## config.mk

```make
export PLATFORM = ihp-sg13g2
export DESIGN_NAME = pipe_hazard_ctrl
export DESIGN_NICKNAME = d
export VERILOG_FILES = /design/src/rtl/pipe_hazard_ctrl.sv
export SDC_FILE = /design/constraint.sdc
export NUM_CORES = 1
export LEC_CHECK = 0
export BUFFER_PORTS_ARGS = -buffer_cell sg13g2_buf_2
export CORE_ASPECT_RATIO = 1.25
export CORE_MARGIN = 22
export CORE_UTILIZATION = 35
export CTS_CLUSTER_SIZE = 4
export DETAILED_ROUTE_END_ITERATION = 8
export MAX_ROUTING_LAYER = Metal4
export PLACE_DENSITY = 0.54
export SETUP_SLACK_MARGIN = 0.1
export SYNTH_ARGS = -nofsm -noshare
export SYNTH_HDL_FRONTEND = slang
export SYNTH_SLANG_ARGS = --single-unit
```

## constraint.sdc

```tcl
create_clock -name clk -period 4.6 [get_ports clk]
set_clock_uncertainty 0.2 [all_clocks]
set_input_delay 1.38 -clock clk [delete_from_list [all_inputs] [get_ports clk]]
set_output_delay 1.38 -clock clk [all_outputs]
set_load 0.01 [all_outputs]
```

## src/rtl/pipe_hazard_ctrl.sv

```systemverilog
// Back-end pipeline tracker with RAW hazard detection, decode stall and EX forwarding selects.
// Optional macro HAZARD_FWD_EN enables forwarding; without it every in-flight RAW match stalls.
module pipe_hazard_ctrl #(
  parameter int STAGES     = 3,
  parameter int REG_W      = 5,
  parameter int LOAD_READY = 3,
  parameter int CNT_W      = 16,
  localparam int SEL_W     = $clog2(STAGES + 1)
) (
  input  logic              clk,
  input  logic              rst,
  input  logic              id_valid,
  input  logic [REG_W-1:0]  id_a_reg,
  input  logic [REG_W-1:0]  id_b_reg,
  input  logic              id_a_used,
  input  logic              id_b_used,
  input  logic              id_wb_en,
  input  logic [REG_W-1:0]  id_wb_reg,
  input  logic              id_is_load,
  input  logic              ext_stall,
  input  logic              flush,
  output logic              stall_id,
  output logic [SEL_W-1:0]  ex_fwd_a_sel,
  output logic [SEL_W-1:0]  ex_fwd_b_sel,
  output logic [STAGES-1:0] stage_valid,
  output logic              wb_en,
  output logic [REG_W-1:0]  wb_reg,
  output logic [CNT_W-1:0]  stall_cnt
);

`ifdef HAZARD_FWD_EN
  localparam bit FWD_EN = 1'b1;
`else
  localparam bit FWD_EN = 1'b0;
`endif

  // Per-stage entry, index k holds stage k+1 (index 0 = EX, STAGES-1 = WB).
  logic [STAGES-1:0]            vld_pk;
  logic [STAGES-1:0]            wbe_pk;
  logic [STAGES-1:0][REG_W-1:0] dst_pk;
  // The WB entry is never compared, so its load flag is not kept.
  logic [STAGES-2:0]            ld_pk;

  logic [SEL_W-1:0] sel_a_p1, sel_b_p1;
  logic [CNT_W-1:0] cnt_q;

  logic             hit_a, hit_b, load_a, load_b;
  logic [SEL_W-1:0] stg_a, stg_b;
  logic             stall_a, stall_b;
  logic [SEL_W-1:0] sel_a_p0, sel_b_p0;
  logic             hazard, stall_hz, accept;

  function automatic logic needs_stall(input logic hit, input logic load,
                                       input logic [SEL_W-1:0] stg);
    needs_stall = hit && (!FWD_EN || (load && (int'(stg) + 1 < LOAD_READY)));
  endfunction

  function automatic logic [SEL_W-1:0] fwd_sel(input logic hit, input logic stall,
                                               input logic [SEL_W-1:0] stg);
    fwd_sel = (hit && !stall) ? stg + SEL_W'(1) : '0;
  endfunction

  function automatic logic [CNT_W-1:0] sat_inc(input logic [CNT_W-1:0] c);
    sat_inc = (&c) ? c : c + CNT_W'(1);
  endfunction

  // ---- ID stage: compare sources against stages 1..STAGES-1 ----
  // Scan from oldest to youngest so the youngest matching producer wins.
  always_comb begin
    hit_a  = 1'b0;
    hit_b  = 1'b0;
    load_a = 1'b0;
    load_b = 1'b0;
    stg_a  = '0;
    stg_b  = '0;
    for (int k = STAGES - 2; k >= 0; k--) begin
      if (id_a_used && (id_a_reg != '0) && vld_pk[k] && wbe_pk[k] && (dst_pk[k] == id_a_reg)) begin
        hit_a  = 1'b1;
        load_a = ld_pk[k];
        stg_a  = SEL_W'(k + 1);
      end
      if (id_b_used && (id_b_reg != '0) && vld_pk[k] && wbe_pk[k] && (dst_pk[k] == id_b_reg)) begin
        hit_b  = 1'b1;
        load_b = ld_pk[k];
        stg_b  = SEL_W'(k + 1);
      end
    end
  end

  // The producer advances one stage by the time the consumer reaches EX, hence stage+1.
  assign stall_a  = needs_stall(hit_a, load_a, stg_a);
  assign stall_b  = needs_stall(hit_b, load_b, stg_b);
  assign sel_a_p0 = fwd_sel(hit_a, stall_a, stg_a);
  assign sel_b_p0 = fwd_sel(hit_b, stall_b, stg_b);

  assign hazard   = id_valid && (stall_a || stall_b);
  assign stall_hz = hazard && !flush;
  assign accept   = id_valid && !flush && !hazard;
  assign stall_id = stall_hz || ext_stall;

  // ---- ID -> EX boundary and back-end shift ----
  always_ff @(posedge clk or posedge rst) begin
    if (rst) begin
      vld_pk   <= '0;
      wbe_pk   <= '0;
      dst_pk   <= '0;
      ld_pk    <= '0;
      sel_a_p1 <= '0;
      sel_b_p1 <= '0;
      cnt_q    <= '0;
    end else if (!ext_stall) begin
      for (int k = STAGES - 1; k > 0; k--) begin
        vld_pk[k] <= vld_pk[k-1];
        wbe_pk[k] <= wbe_pk[k-1];
        dst_pk[k] <= dst_pk[k-1];
      end
      for (int k = STAGES - 2; k > 0; k--) begin
        ld_pk[k] <= ld_pk[k-1];
      end
      vld_pk[0] <= accept;
      wbe_pk[0] <= accept && id_wb_en;
      dst_pk[0] <= accept ? id_wb_reg : '0;
      ld_pk[0]  <= accept && id_is_load;
      sel_a_p1  <= accept ? sel_a_p0 : '0;
      sel_b_p1  <= accept ? sel_b_p0 : '0;
      if (stall_hz) begin
        cnt_q <= sat_inc(cnt_q);
      end
    end
  end

  // ---- WB stage outputs ----
  assign ex_fwd_a_sel = sel_a_p1;
  assign ex_fwd_b_sel = sel_b_p1;
  assign stage_valid  = vld_pk;
  assign wb_en        = vld_pk[STAGES-1] && wbe_pk[STAGES-1];
  assign wb_reg       = dst_pk[STAGES-1];
  assign stall_cnt    = cnt_q;

endmodule

```

==> Word-level counts from Yosys, hierarchy flattened <==
Cells that the tools add are included.
{ "classes": {"n_eq_ne": 4, "n_addsub": 1, "n_mux": 5, "n_bitwise": 2, "reduce_logical": 28} }
{ "ops": {"columns": ["operator", "n"], "rows": [
  ["$eq 5x5->1", 4],
  ["$logic_and 1x1->1", 20],
  ["$add 16x1->16 const B", 1],
  ["$reduce_and 16->1", 1],
  ["$reduce_bool 5->1", 2],
  ["$mux 5", 1],
  ["$mux 1", 4],
  ["$reduce_and 3->1", 1],
  ["$logic_not 1->1", 2],
  ["$logic_or 1x1->1", 2],
  ["$not 1->1", 2]
]} }
{ "totals": {"inputBits": 24, "out_inout_bits": 30, "regBits": 37} }

==> Logic depth before layout (Yosys ltp) <==
Gate-level depths: netlist of the first run.
{ "logic_depth": {"word_depth": 12, "mapped_depth": 7} }

==> Worst setup path after synthesis of the first run <==
Ideal clock, no wire load.
{ "synth_path": {"path_type": "input to output", "start": "input id_a_reg[4]", "end": "output stall_id", "stages": 6, "arrival_ps": 2023, "slack_ps": 997, "n_path_buf": 0, "path_cell_list": "xor2_1 nor4_1 a22oi_1 nor2_1 o21ai_1 nand2_1"} }
{ "synth_via": {"elab_chain_cells": 11, "word_cells_on_any_way": 16} }
{ "synth_lines": {"columns": ["item", "line", "text"], "rows": [
  ["from (decl)", "13", "input logic [REG_W-1:0] id_a_reg,"],
  ["$reduce_bool 5->1", "77", "if (id_a_used && (id_a_reg != '0) && vld_pk[k] && wbe_pk[k] && (dst_pk[k] == id_a_reg)) begin"],
  ["$logic_and 1x1->1 (4 in series)", "77", null],
  ["$mux 1", "77", null],
  ["$mux 1 (*)", "77", null],
  ["$logic_or 1x1->1 (*)", "96", "assign hazard = id_valid && (stall_a || stall_b);"],
  ["$logic_and 1x1->1 (*)", "96", null],
  ["$logic_and 1x1->1 (*)", "97", "assign stall_hz = hazard && !flush;"],
  ["$logic_or 1x1->1 (*)", "99", "assign stall_id = stall_hz || ext_stall;"],
  ["to (decl)", "22", "output logic stall_id,"]
]} }
Every way passes the cells marked *; elsewhere a longest branch is shown, timed or not.

==> Worst setup path after layout of the first run <==
Ends and elaborated chain as after synthesis.

==> results_dict.tcl, run 1 <==
set metrics [dict create \
    synth_comb_area_leader "simple AND/OR/NAND/NOR gates" \
    crit_path_frequent_cell "buf_2" \
    final_antenna_net_count 0 \
    grt_overflow 0 \
    cts_resized 0 \
    antenna_found_initial 0 \
    worst-path-max-fanout 4 \
    grt_max_degree 9 \
    die_h_um 158 \
    required_ps 3020 \
    place.gp.congestion 0.663 \
    syn_inst 192 \
    maxCapViolCount 0 \
    antenna_cells 0 \
    fin_tns_setup_ps 0 \
    synth-simple-area-share 0.159 \
    num_vias 1393 \
    p_per_area_nw_per_um2 156 \
    core_area_sq_um 9940 \
    grt_usage 0.0648 \
    metal3_length_mm 2.99 \
    synth_warnings 1 \
    outcome "finished, final reports clean" \
    synth-compound-area-share 0.0902 \
    synth-xor-area-share 0.128 \
    synth_seq_area_share 0.498 \
    placed_area_sq_um 4050 \
    dieArea_sq_um 21400 \
    relSlewSlack 0.891 \
    arrival_ps 2330 \
    critical_path.slowest_cell "nor4_1" \
    clock_latency_ps 220 \
    path_delay_family "simple AND/OR/NAND/NOR gates" \
    p_leak_nw 380 \
    wl_metal4_um 10 \
    cts_tree "built" \
    ys_ff_latch 37 \
    worst_pin_slew_ps 274 \
    cts_buffers 9 \
    clock_sinks 37 \
    period_share 0.851 \
    grt_pass1_vias 1568 \
    largest_reg_flops 16 \
    setup.worst_path.end_class "primary output" \
    clock.fmax_mhz 256 \
    setup_viol 0 \
    postLayoutCoreUtil 0.422 \
    cts_setup_buffers 0 \
    crit_type "in -> out" \
    drv_fanout 0 \
    start_kind "input pin" \
    drc 0 \
    grt_setup_unrepaired "no" \
    ios 54 \
    drt-metal2-wl_mm 3.73 \
    syn_area_sq_um 3640 \
    path_cells "buf_2 -> xor2_1 -> nor4_1 -> a22oi_1 -> nor2_1 -> o21ai_1 -> nand2_1 -> buf_2" \
    place_hpwl_mm 5.34 \
    power_uw 656 \
    io_buffers 48 \
    nNetsFinal 273 \
    fill_cells 611 \
    die_x_um 135 \
    clockBufferDepth 2 \
    placementRows 29 \
    vdd_drop_max_mv 0.950 \
    drt-total-wl_mm 6.74 \
    viasPerCell 5.57 \
    cts-hold-fix-buffers 0 \
    synth_cell_types 29 \
    hold-worst-slack_ps 86.9 \
    drive_above_1_share 0.268 \
    hold_path_class "reg -> reg" \
    drtIter0Drc 62 \
    final_area_sq_um 4190 \
    clockRootBuffer "buf_4" \
    drt-pass1-iter-count 4 \
    grt_first_pass_wirelength_mm 10.5 \
    h-tree-depth 3 \
    hold_violations 0 \
    synth_mux_area_frac 0.0847 \
    slew_violations 0 \
    initial_core_util 0.366 \
    path_buf_inv 2 \
    area_delta_synth_final_pct 15.2 \
    syn_avg_cell_area_sq_um 19.0 \
    fin_crit_ps 3910 \
    crit_path_max_incr_delay_ps 200 \
    clk_pin_slew_ps 40 \
    tapCellCount 0 \
    wire_per_inst_um 26.9 \
]
## cell usage after synthesis (all sizes together)
| library cell | number | share of area |
|---|---|---|
| dfrbpq | 37 | 0.50 |
| xor2 | 29 | 0.12 |
| mux2 | 17 | 0.085 |
| a21oi | 13 | 0.041 |
| buf | 13 | 0.030 |
| nand2 | 12 | 0.024 |
| and2 | 9 | 0.022 |
| nor2 | 9 | 0.018 |
| a21o | 8 | 0.028 |
| inv | 6 | 0.0090 |
| o21ai | 6 | 0.015 |
| or4 | 5 | 0.020 |
| nand4 | 4 | 0.012 |
| nor4 | 4 | 0.021 |
| or2 | 3 | 0.0075 |
| xnor2 | 3 | 0.012 |
| a22oi | 2 | 0.0060 |
| nand3 | 2 | 0.0050 |
| nand3b | 2 | 0.0070 |
| nor2b | 2 | 0.0050 |
| nor3 | 2 | 0.0070 |
| and4 | 1 | 0.0040 |
| nand2b | 1 | 0.0025 |
| or3 | 1 | 0.0035 |
| tielo | 1 | 0.0020 |
## worst register-to-register path, stage by stage, from the launching register on
cell and delay [ps]:
dfrbpq_1 220, xor2_1 110, nor4_1 200, a22oi_1 160, or4_1 380, a21oi_2 100, xor2_1 100
## metrics by stage
stage | setup slack [ps] | instances
finish | 687 | 250
global placement | 671 | 238
detailed placement | 668 | 238
global route | 562 | 250
floorplan | 997 | 195
CTS | 668 | 250
## layer usage
metal	track usage	share of wire
Metal5	-	0
Metal4	0	0.0015
Metal3	0.0734	0.44
Metal2	0.118	0.55
## area by class of cell
type / instances / area [sq um] / area share
sequential: 37 / 1810 / 0.432
tie: 4 / 29.0 / 0.00692
timing repair buffer: 56 / 494 / 0.118
inverter: 6 / 32.7 / 0.00779
clock inverter: 3 / 16.3 / 0.00389
clock buffer: 9 / 131 / 0.0312
multi-input combinational: 135 / 1680 / 0.400
## logic make-up after synthesis
logic type	count (synthesis)
AND/OR/NAND/NOR	57
flip-flops	37
XOR/XNOR	32
AO/OA/AOI/OAI	29
buffers and inverters	19
multiplexers	17
other	1
## cells in the final DEF, fill, tap and decap left out, types with 7 or more instances in the layout
| cell type | Yosys | final |
|---|---|---|
| buf_2 | 0 | 48 |
| dfrbpq_1 | 37 | 37 |
| xor2_1 | 29 | 29 |
| mux2_1 | 17 | 17 |
| nand2_1 | 12 | 12 |
| and2_1 | 9 | 9 |
| nor2_1 | 9 | 9 |
| inv_1 | 6 | 9 |
| buf_4 | 2 | 9 |
| a21o_1 | 8 | 8 |
| buf_1 | 11 | 8 |
| a21oi_1 | 7 | 7 |
## path summary, 6_finish.rpt
check                              from           end  slack, ps  cells past startpoint
min in group asynchronous           rst  stall_cnt[0]       1210                      2
hold reg to reg            stall_cnt[3]  stall_cnt[3]         90                      1
setup reg to reg              dst_pk[9]  stall_cnt[9]       3000                      6
hold / removal             stall_cnt[3]  stall_cnt[3]         90                      1
setup / recovery            id_a_reg[4]      stall_id        690                      8
max in group asynchronous           rst     dst_pk[1]       2200                      5
## power by group
part	switching (mW)	total (mW)	internal (mW)
logic	0.0235	0.0505	0.0270
registers	0.00882	0.459	0.450
clock network	0.0728	0.147	0.0735
Power figures use the tool's default switching activity.
==> inputs of run 2 (changes only) <==
--- a/config.mk
+++ b/config.mk
@@ -8,11 +8,11 @@
 export BUFFER_PORTS_ARGS = -buffer_cell sg13g2_buf_2
 export CORE_ASPECT_RATIO = 1.25
 export CORE_MARGIN = 22
-export CORE_UTILIZATION = 35
+export CORE_UTILIZATION = 48
 export CTS_CLUSTER_SIZE = 4
 export DETAILED_ROUTE_END_ITERATION = 8
 export MAX_ROUTING_LAYER = Metal4
-export PLACE_DENSITY = 0.54
+export PLACE_DENSITY = 0.72
 export SETUP_SLACK_MARGIN = 0.1
 export SYNTH_ARGS = -nofsm -noshare
 export SYNTH_HDL_FRONTEND = slang
==> constraint.sdc (replaced) <==
create_clock -name clk -period 4.05 [get_ports clk]
set_clock_uncertainty 0.2 [all_clocks]
set_input_delay 1.215 -clock clk [delete_from_list [all_inputs] [get_ports clk]]
set_output_delay 1.215 -clock clk [all_outputs]
set_load 0.01 [all_outputs]
==> results_dict.tcl, run 2 (same netlist as run 1, synthesis figures left out) <==
set metrics [dict create \
    outcome "finished, final reports clean" \
    worst-path-max-fanout 4 \
    clock.fmax_mhz 281 \
    required_ps 2630 \
    period_share 0.879 \
    tapCellCount 0 \
    wl_metal4_um 67 \
    cts-hold-fix-buffers 0 \
    clock_sinks 37 \
    seq_area_sq_um 1810 \
    core_area_sq_um 7350 \
    comb_power_share 0.077 \
    placed_area_sq_um 4050 \
    h-tree-depth 3 \
    drt-metal2-wl_mm 3.41 \
    maxCapViolCount 0 \
    clock_latency_ps 230 \
    clockBufferDepth 2 \
    clockPowerShare 0.224 \
    cts_resized 0 \
    mostFrequentLayoutCells "buf_2 (48), dfrbpq_1 (37), xor2_1 (29)" \
    drive_above_1_share 0.267 \
    fin_tns_setup_ps 0 \
    fin_crit_ps 3560 \
    critical_path.startpoint "id_a_reg[4]" \
    drt-total-wl_mm 6.42 \
    clockRootBuffer "buf_4" \
    arrival_ps 2150 \
    grt_first_pass_wirelength_mm 9.88 \
    die_h_um 141 \
    vdd_drop_max_mv 1.06 \
    cp-endpoint "stall_id" \
    initial_core_util 0.495 \
    area_delta_synth_final_pct 15.4 \
    antenna_cells 0 \
    metal3_length_mm 2.94 \
    reg2reg_to "stall_cnt[11]" \
    final_antenna_net_count 0 \
    p_sw_frac 0.161 \
    wire_per_inst_um 25.6 \
    relSlewSlack 0.896 \
    layout_commonest_cell "buf_2" \
    p_per_area_nw_per_um2 178 \
    largest_reg_flops 16 \
    drv_fanout 0 \
    io_buffers 48 \
    start_kind "input pin" \
    setup_viol 0 \
    slew_violations 0 \
    grt_overflow 0 \
    setup.worst_path.end_class "primary output" \
    drt-pass1-iter-count 4 \
    rrSetupSlack_ps 2460 \
    hold_violations 0 \
    intPower_uw 626 \
    dieArea_sq_um 17200 \
    ios 54 \
    placementRows 25 \
    nNetsFinal 274 \
    hold_path_class "reg -> reg" \
    grt_max_degree 9 \
    place_hpwl_mm 5.09 \
    p_leak_nw 212 \
    fill_cells 428 \
    cts_tree "built" \
    grt_setup_unrepaired "no" \
    grt_pass1_vias 1561 \
    r2r_start "dst_pk[9]" \
    worstRegToRegCells 6 \
    num_vias 1465 \
    viasPerCell 5.84 \
    worst_pin_slew_ps 262 \
    place.gp.congestion 0.673 \
    crit_type "in -> out" \
    cts_buffers 9 \
    switching_power_uw 120 \
    antenna_found_initial 0 \
    drc 0 \
    grt_usage 0.0766 \
    die_x_um 122 \
    multiInputGateArea_sq_um 1680 \
    final_area_sq_um 4200 \
    p_seq_frac 0.699 \
    clk_pin_slew_ps 40 \
    drtIter0Drc 37 \
    cts_setup_buffers 0 \
]
run 2: cell count changes in the layout (fill, tap and decap cells not counted), sizes merged:
cell and change:
buf +1
run 2: routing by layer:
metal,share of wire,vias up,GRT usage
Metal5,0,-,-
Metal4,0.010,0,0
Metal3,0.46,15,0.0905
Metal2,0.53,652,0.135
Metal1,-,798,-
run 2: stage by stage:
stage	std cells	utilization	worst slack [ps]	hold slack (ps)	total power [mW]
4_1_cts	251	0.572	478	95.2	0.751
2_1_floorplan	195	-	777	91.4	0.562
3_3_place_gp	239	0.552	488	80.4	0.584
5_1_grt	251	0.572	389	105	0.772
6_report	251	0.572	488	87.8	0.746
3_5_place_dp	239	0.552	478	82.2	0.586
run 2: cell type report:
type | instances | area share
inverter | 6 | 0.00778
tie | 4 | 0.00691
timing repair buffer | 57 | 0.119
sequential | 37 | 0.432
clock inverter | 3 | 0.00389
clock buffer | 9 | 0.0311
multi-input combinational | 135 | 0.400
run 2: critical path: stages:
cell and delay, ps:
buf_2 70, xor2_1 110, nor4_1 200, a22oi_1 160, nor2_1 160, o21ai_1 100
nand2_1 50, buf_2 90
run 2: worst min path at each step:
| stage | end | slack, ps | cells past startpoint | from |
|---|---|---|---|---|
| after floorplan | stall_cnt[3] | 90 | 1 | stall_cnt[3] |
| final | stall_cnt[3] | 90 | 1 | stall_cnt[3] |
| after CTS | stall_cnt[3] | 100 | 1 | stall_cnt[3] |
| after detailed placement | stall_cnt[3] | 80 | 1 | stall_cnt[3] |
| after global placement | stall_cnt[3] | 80 | 1 | stall_cnt[3] |
| after global routing | stall_cnt[3] | 100 | 1 | stall_cnt[3] |
run 2: power groups by stage:
stage	combinational, mW	clock, mW	sequential (mW)
2_1_floorplan	0.0365	0	0.525
3_3_place_gp	0.0576	0	0.527
3_5_place_dp	0.0582	0	0.527
4_1_cts	0.0584	0.171	0.522
5_1_grt	0.0632	0.186	0.523
6_report	0.0576	0.167	0.521
==> inputs of run 3 (changes only) <==
--- a/config.mk
+++ b/config.mk
@@ -6,13 +6,15 @@
 export NUM_CORES = 1
 export LEC_CHECK = 0
 export BUFFER_PORTS_ARGS = -buffer_cell sg13g2_buf_2
+export CELL_PAD_IN_SITES_DETAIL_PLACEMENT = 1
+export CELL_PAD_IN_SITES_GLOBAL_PLACEMENT = 2
 export CORE_ASPECT_RATIO = 1.25
 export CORE_MARGIN = 22
-export CORE_UTILIZATION = 48
+export CORE_UTILIZATION = 36
 export CTS_CLUSTER_SIZE = 4
 export DETAILED_ROUTE_END_ITERATION = 8
 export MAX_ROUTING_LAYER = Metal4
-export PLACE_DENSITY = 0.72
+export PLACE_DENSITY = 0.79
 export SETUP_SLACK_MARGIN = 0.1
 export SYNTH_ARGS = -nofsm -noshare
 export SYNTH_HDL_FRONTEND = slang
==> results_dict.tcl, run 3 (same netlist as run 1, synthesis figures left out) <==
set metrics [dict create \
    antenna_cells 0 \
    initial_core_util 0.370 \
    clockPowerShare 0.227 \
    crit_path_frequent_cell "buf_2" \
    worst-path-max-fanout 4 \
    grt_overflow 0 \
    path_buf_inv 2 \
    postLayoutCoreUtil 0.427 \
    fin_crit_ps 3570 \
    p_leak_nw 348 \
    switching_power_uw 125 \
    comb_power_share 0.077 \
    die_h_um 156 \
    num_vias 1421 \
    core_area_sq_um 9840 \
    clock_latency_ps 230 \
    worst_pin_slew_ps 251 \
    slew_violations 0 \
    drt-pass1-iter-count 4 \
    drv_fanout 0 \
    h-tree-depth 3 \
    outcome "finished, final reports clean" \
    cts-hold-fix-buffers 0 \
    clock.fmax_mhz 280 \
    maxCapViolCount 0 \
    wire_per_inst_um 29.4 \
    drive_above_1_share 0.267 \
    relSlewSlack 0.900 \
    grt_first_pass_wirelength_mm 11.1 \
    io_buffers 48 \
    layout_commonest_cell "buf_2" \
    grt_usage 0.0710 \
    dieArea_sq_um 21000 \
    grt_pass1_vias 1607 \
    largest_reg_flops 16 \
    mostFrequentLayoutCells "buf_2 (48), dfrbpq_1 (37), xor2_1 (29)" \
    p_sw_frac 0.166 \
    setup_viol 0 \
    cts_resized 0 \
    clock_sinks 37 \
    required_ps 2630 \
    start_kind "input pin" \
    cts_setup_buffers 0 \
    drc 0 \
    p_seq_frac 0.695 \
    placementRows 29 \
    antenna_found_initial 0 \
    hold_violations 0 \
    die_x_um 134 \
    place.gp.congestion 0.668 \
    crit_type "in -> out" \
    cts_tree "built" \
    hold_path_class "reg -> reg" \
    clockRootBuffer "buf_4" \
    final_antenna_net_count 0 \
    ios 54 \
    area_delta_synth_final_pct 15.4 \
    p_per_area_nw_per_um2 179 \
    place_hpwl_mm 5.83 \
    clockBufferDepth 2 \
    vdd_drop_max_mv 2.05 \
    setup.worst_path.end_class "primary output" \
    grt_max_degree 9 \
    fin_tns_setup_ps 0 \
    cts_buffers 9 \
    viasPerCell 5.66 \
    nNetsFinal 274 \
    critical_path.slowest_cell "nor4_1" \
    grt_setup_unrepaired "no" \
    drt-total-wl_mm 7.38 \
    tapCellCount 0 \
    crit_path_max_incr_delay_ps 170 \
    period_share 0.881 \
    clk_pin_slew_ps 40 \
    drtIter0Drc 29 \
    arrival_ps 2150 \
    path_delay_family "simple AND/OR/NAND/NOR gates" \
    path_cells "buf_2 -> xor2_1 -> nor4_1 -> a22oi_1 -> nor2_1 -> o21ai_1 -> nand2_1 -> buf_2" \
    intPower_uw 626 \
]
-- run 3: power by group through the flow --
stage	clock network (mW)	logic [mW]	registers [mW]
5_1_grt	0.192	0.0637	0.524
2_1_floorplan	0	0.0365	0.525
3_3_place_gp	0	0.0579	0.528
4_1_cts	0.178	0.0591	0.522
3_5_place_dp	0	0.0586	0.528
6_report	0.171	0.0581	0.522
-- run 3: final timing paths --
path | start | end | slack (ps) | cells past startpoint
hold reg to reg | stall_cnt[3] | stall_cnt[3] | 90 | 1
setup / recovery | id_a_reg[4] | stall_id | 480 | 8
max in group asynchronous | rst | dst_pk[5] | 2000 | 4
min in group asynchronous | rst | stall_cnt[14] | 1120 | 2
hold / removal | stall_cnt[3] | stall_cnt[3] | 90 | 1
setup reg to reg | dst_pk[9] | stall_cnt[7] | 2450 | 6
-- run 3: metal layers --
metal / track usage / wire, um
Metal4: 0 / 2
Metal5: - / 0
Metal2: 0.135 / 4400
Metal3: 0.0765 / 2970
-- run 3: final cells by class --
class	count	area [sq um]
Clock buffer	9	131
Clock inverter	3	16.3
Fill cell	693	5640
Inverter	6	32.7
Multi-Input combinational cell	135	1680
Sequential cell	37	1810
Tie cell	4	29.0
Timing Repair Buffer	57	501
-- run 3: worst reg2reg max path, stage by stage, from the launching register on --
cell,delay [ps]
dfrbpq_1,220
xor2_1,120
nor4_1,170
a22oi_1,170
or4_1,370
a21oi_2,100
xor2_1,110
-- run 3: through the flow --
step	setup WS [ps]	total power [mW]	cell area (sq um)	cells	hold WS (ps)
final	481	0.751	4200	251	92.5
after global routing	417	0.779	4200	251	114
after CTS	455	0.760	4200	251	98.5
after detailed placement	454	0.587	4050	239	88.6
after global placement	457	0.586	4050	239	78.3
after floorplan	777	0.562	3660	195	91.4
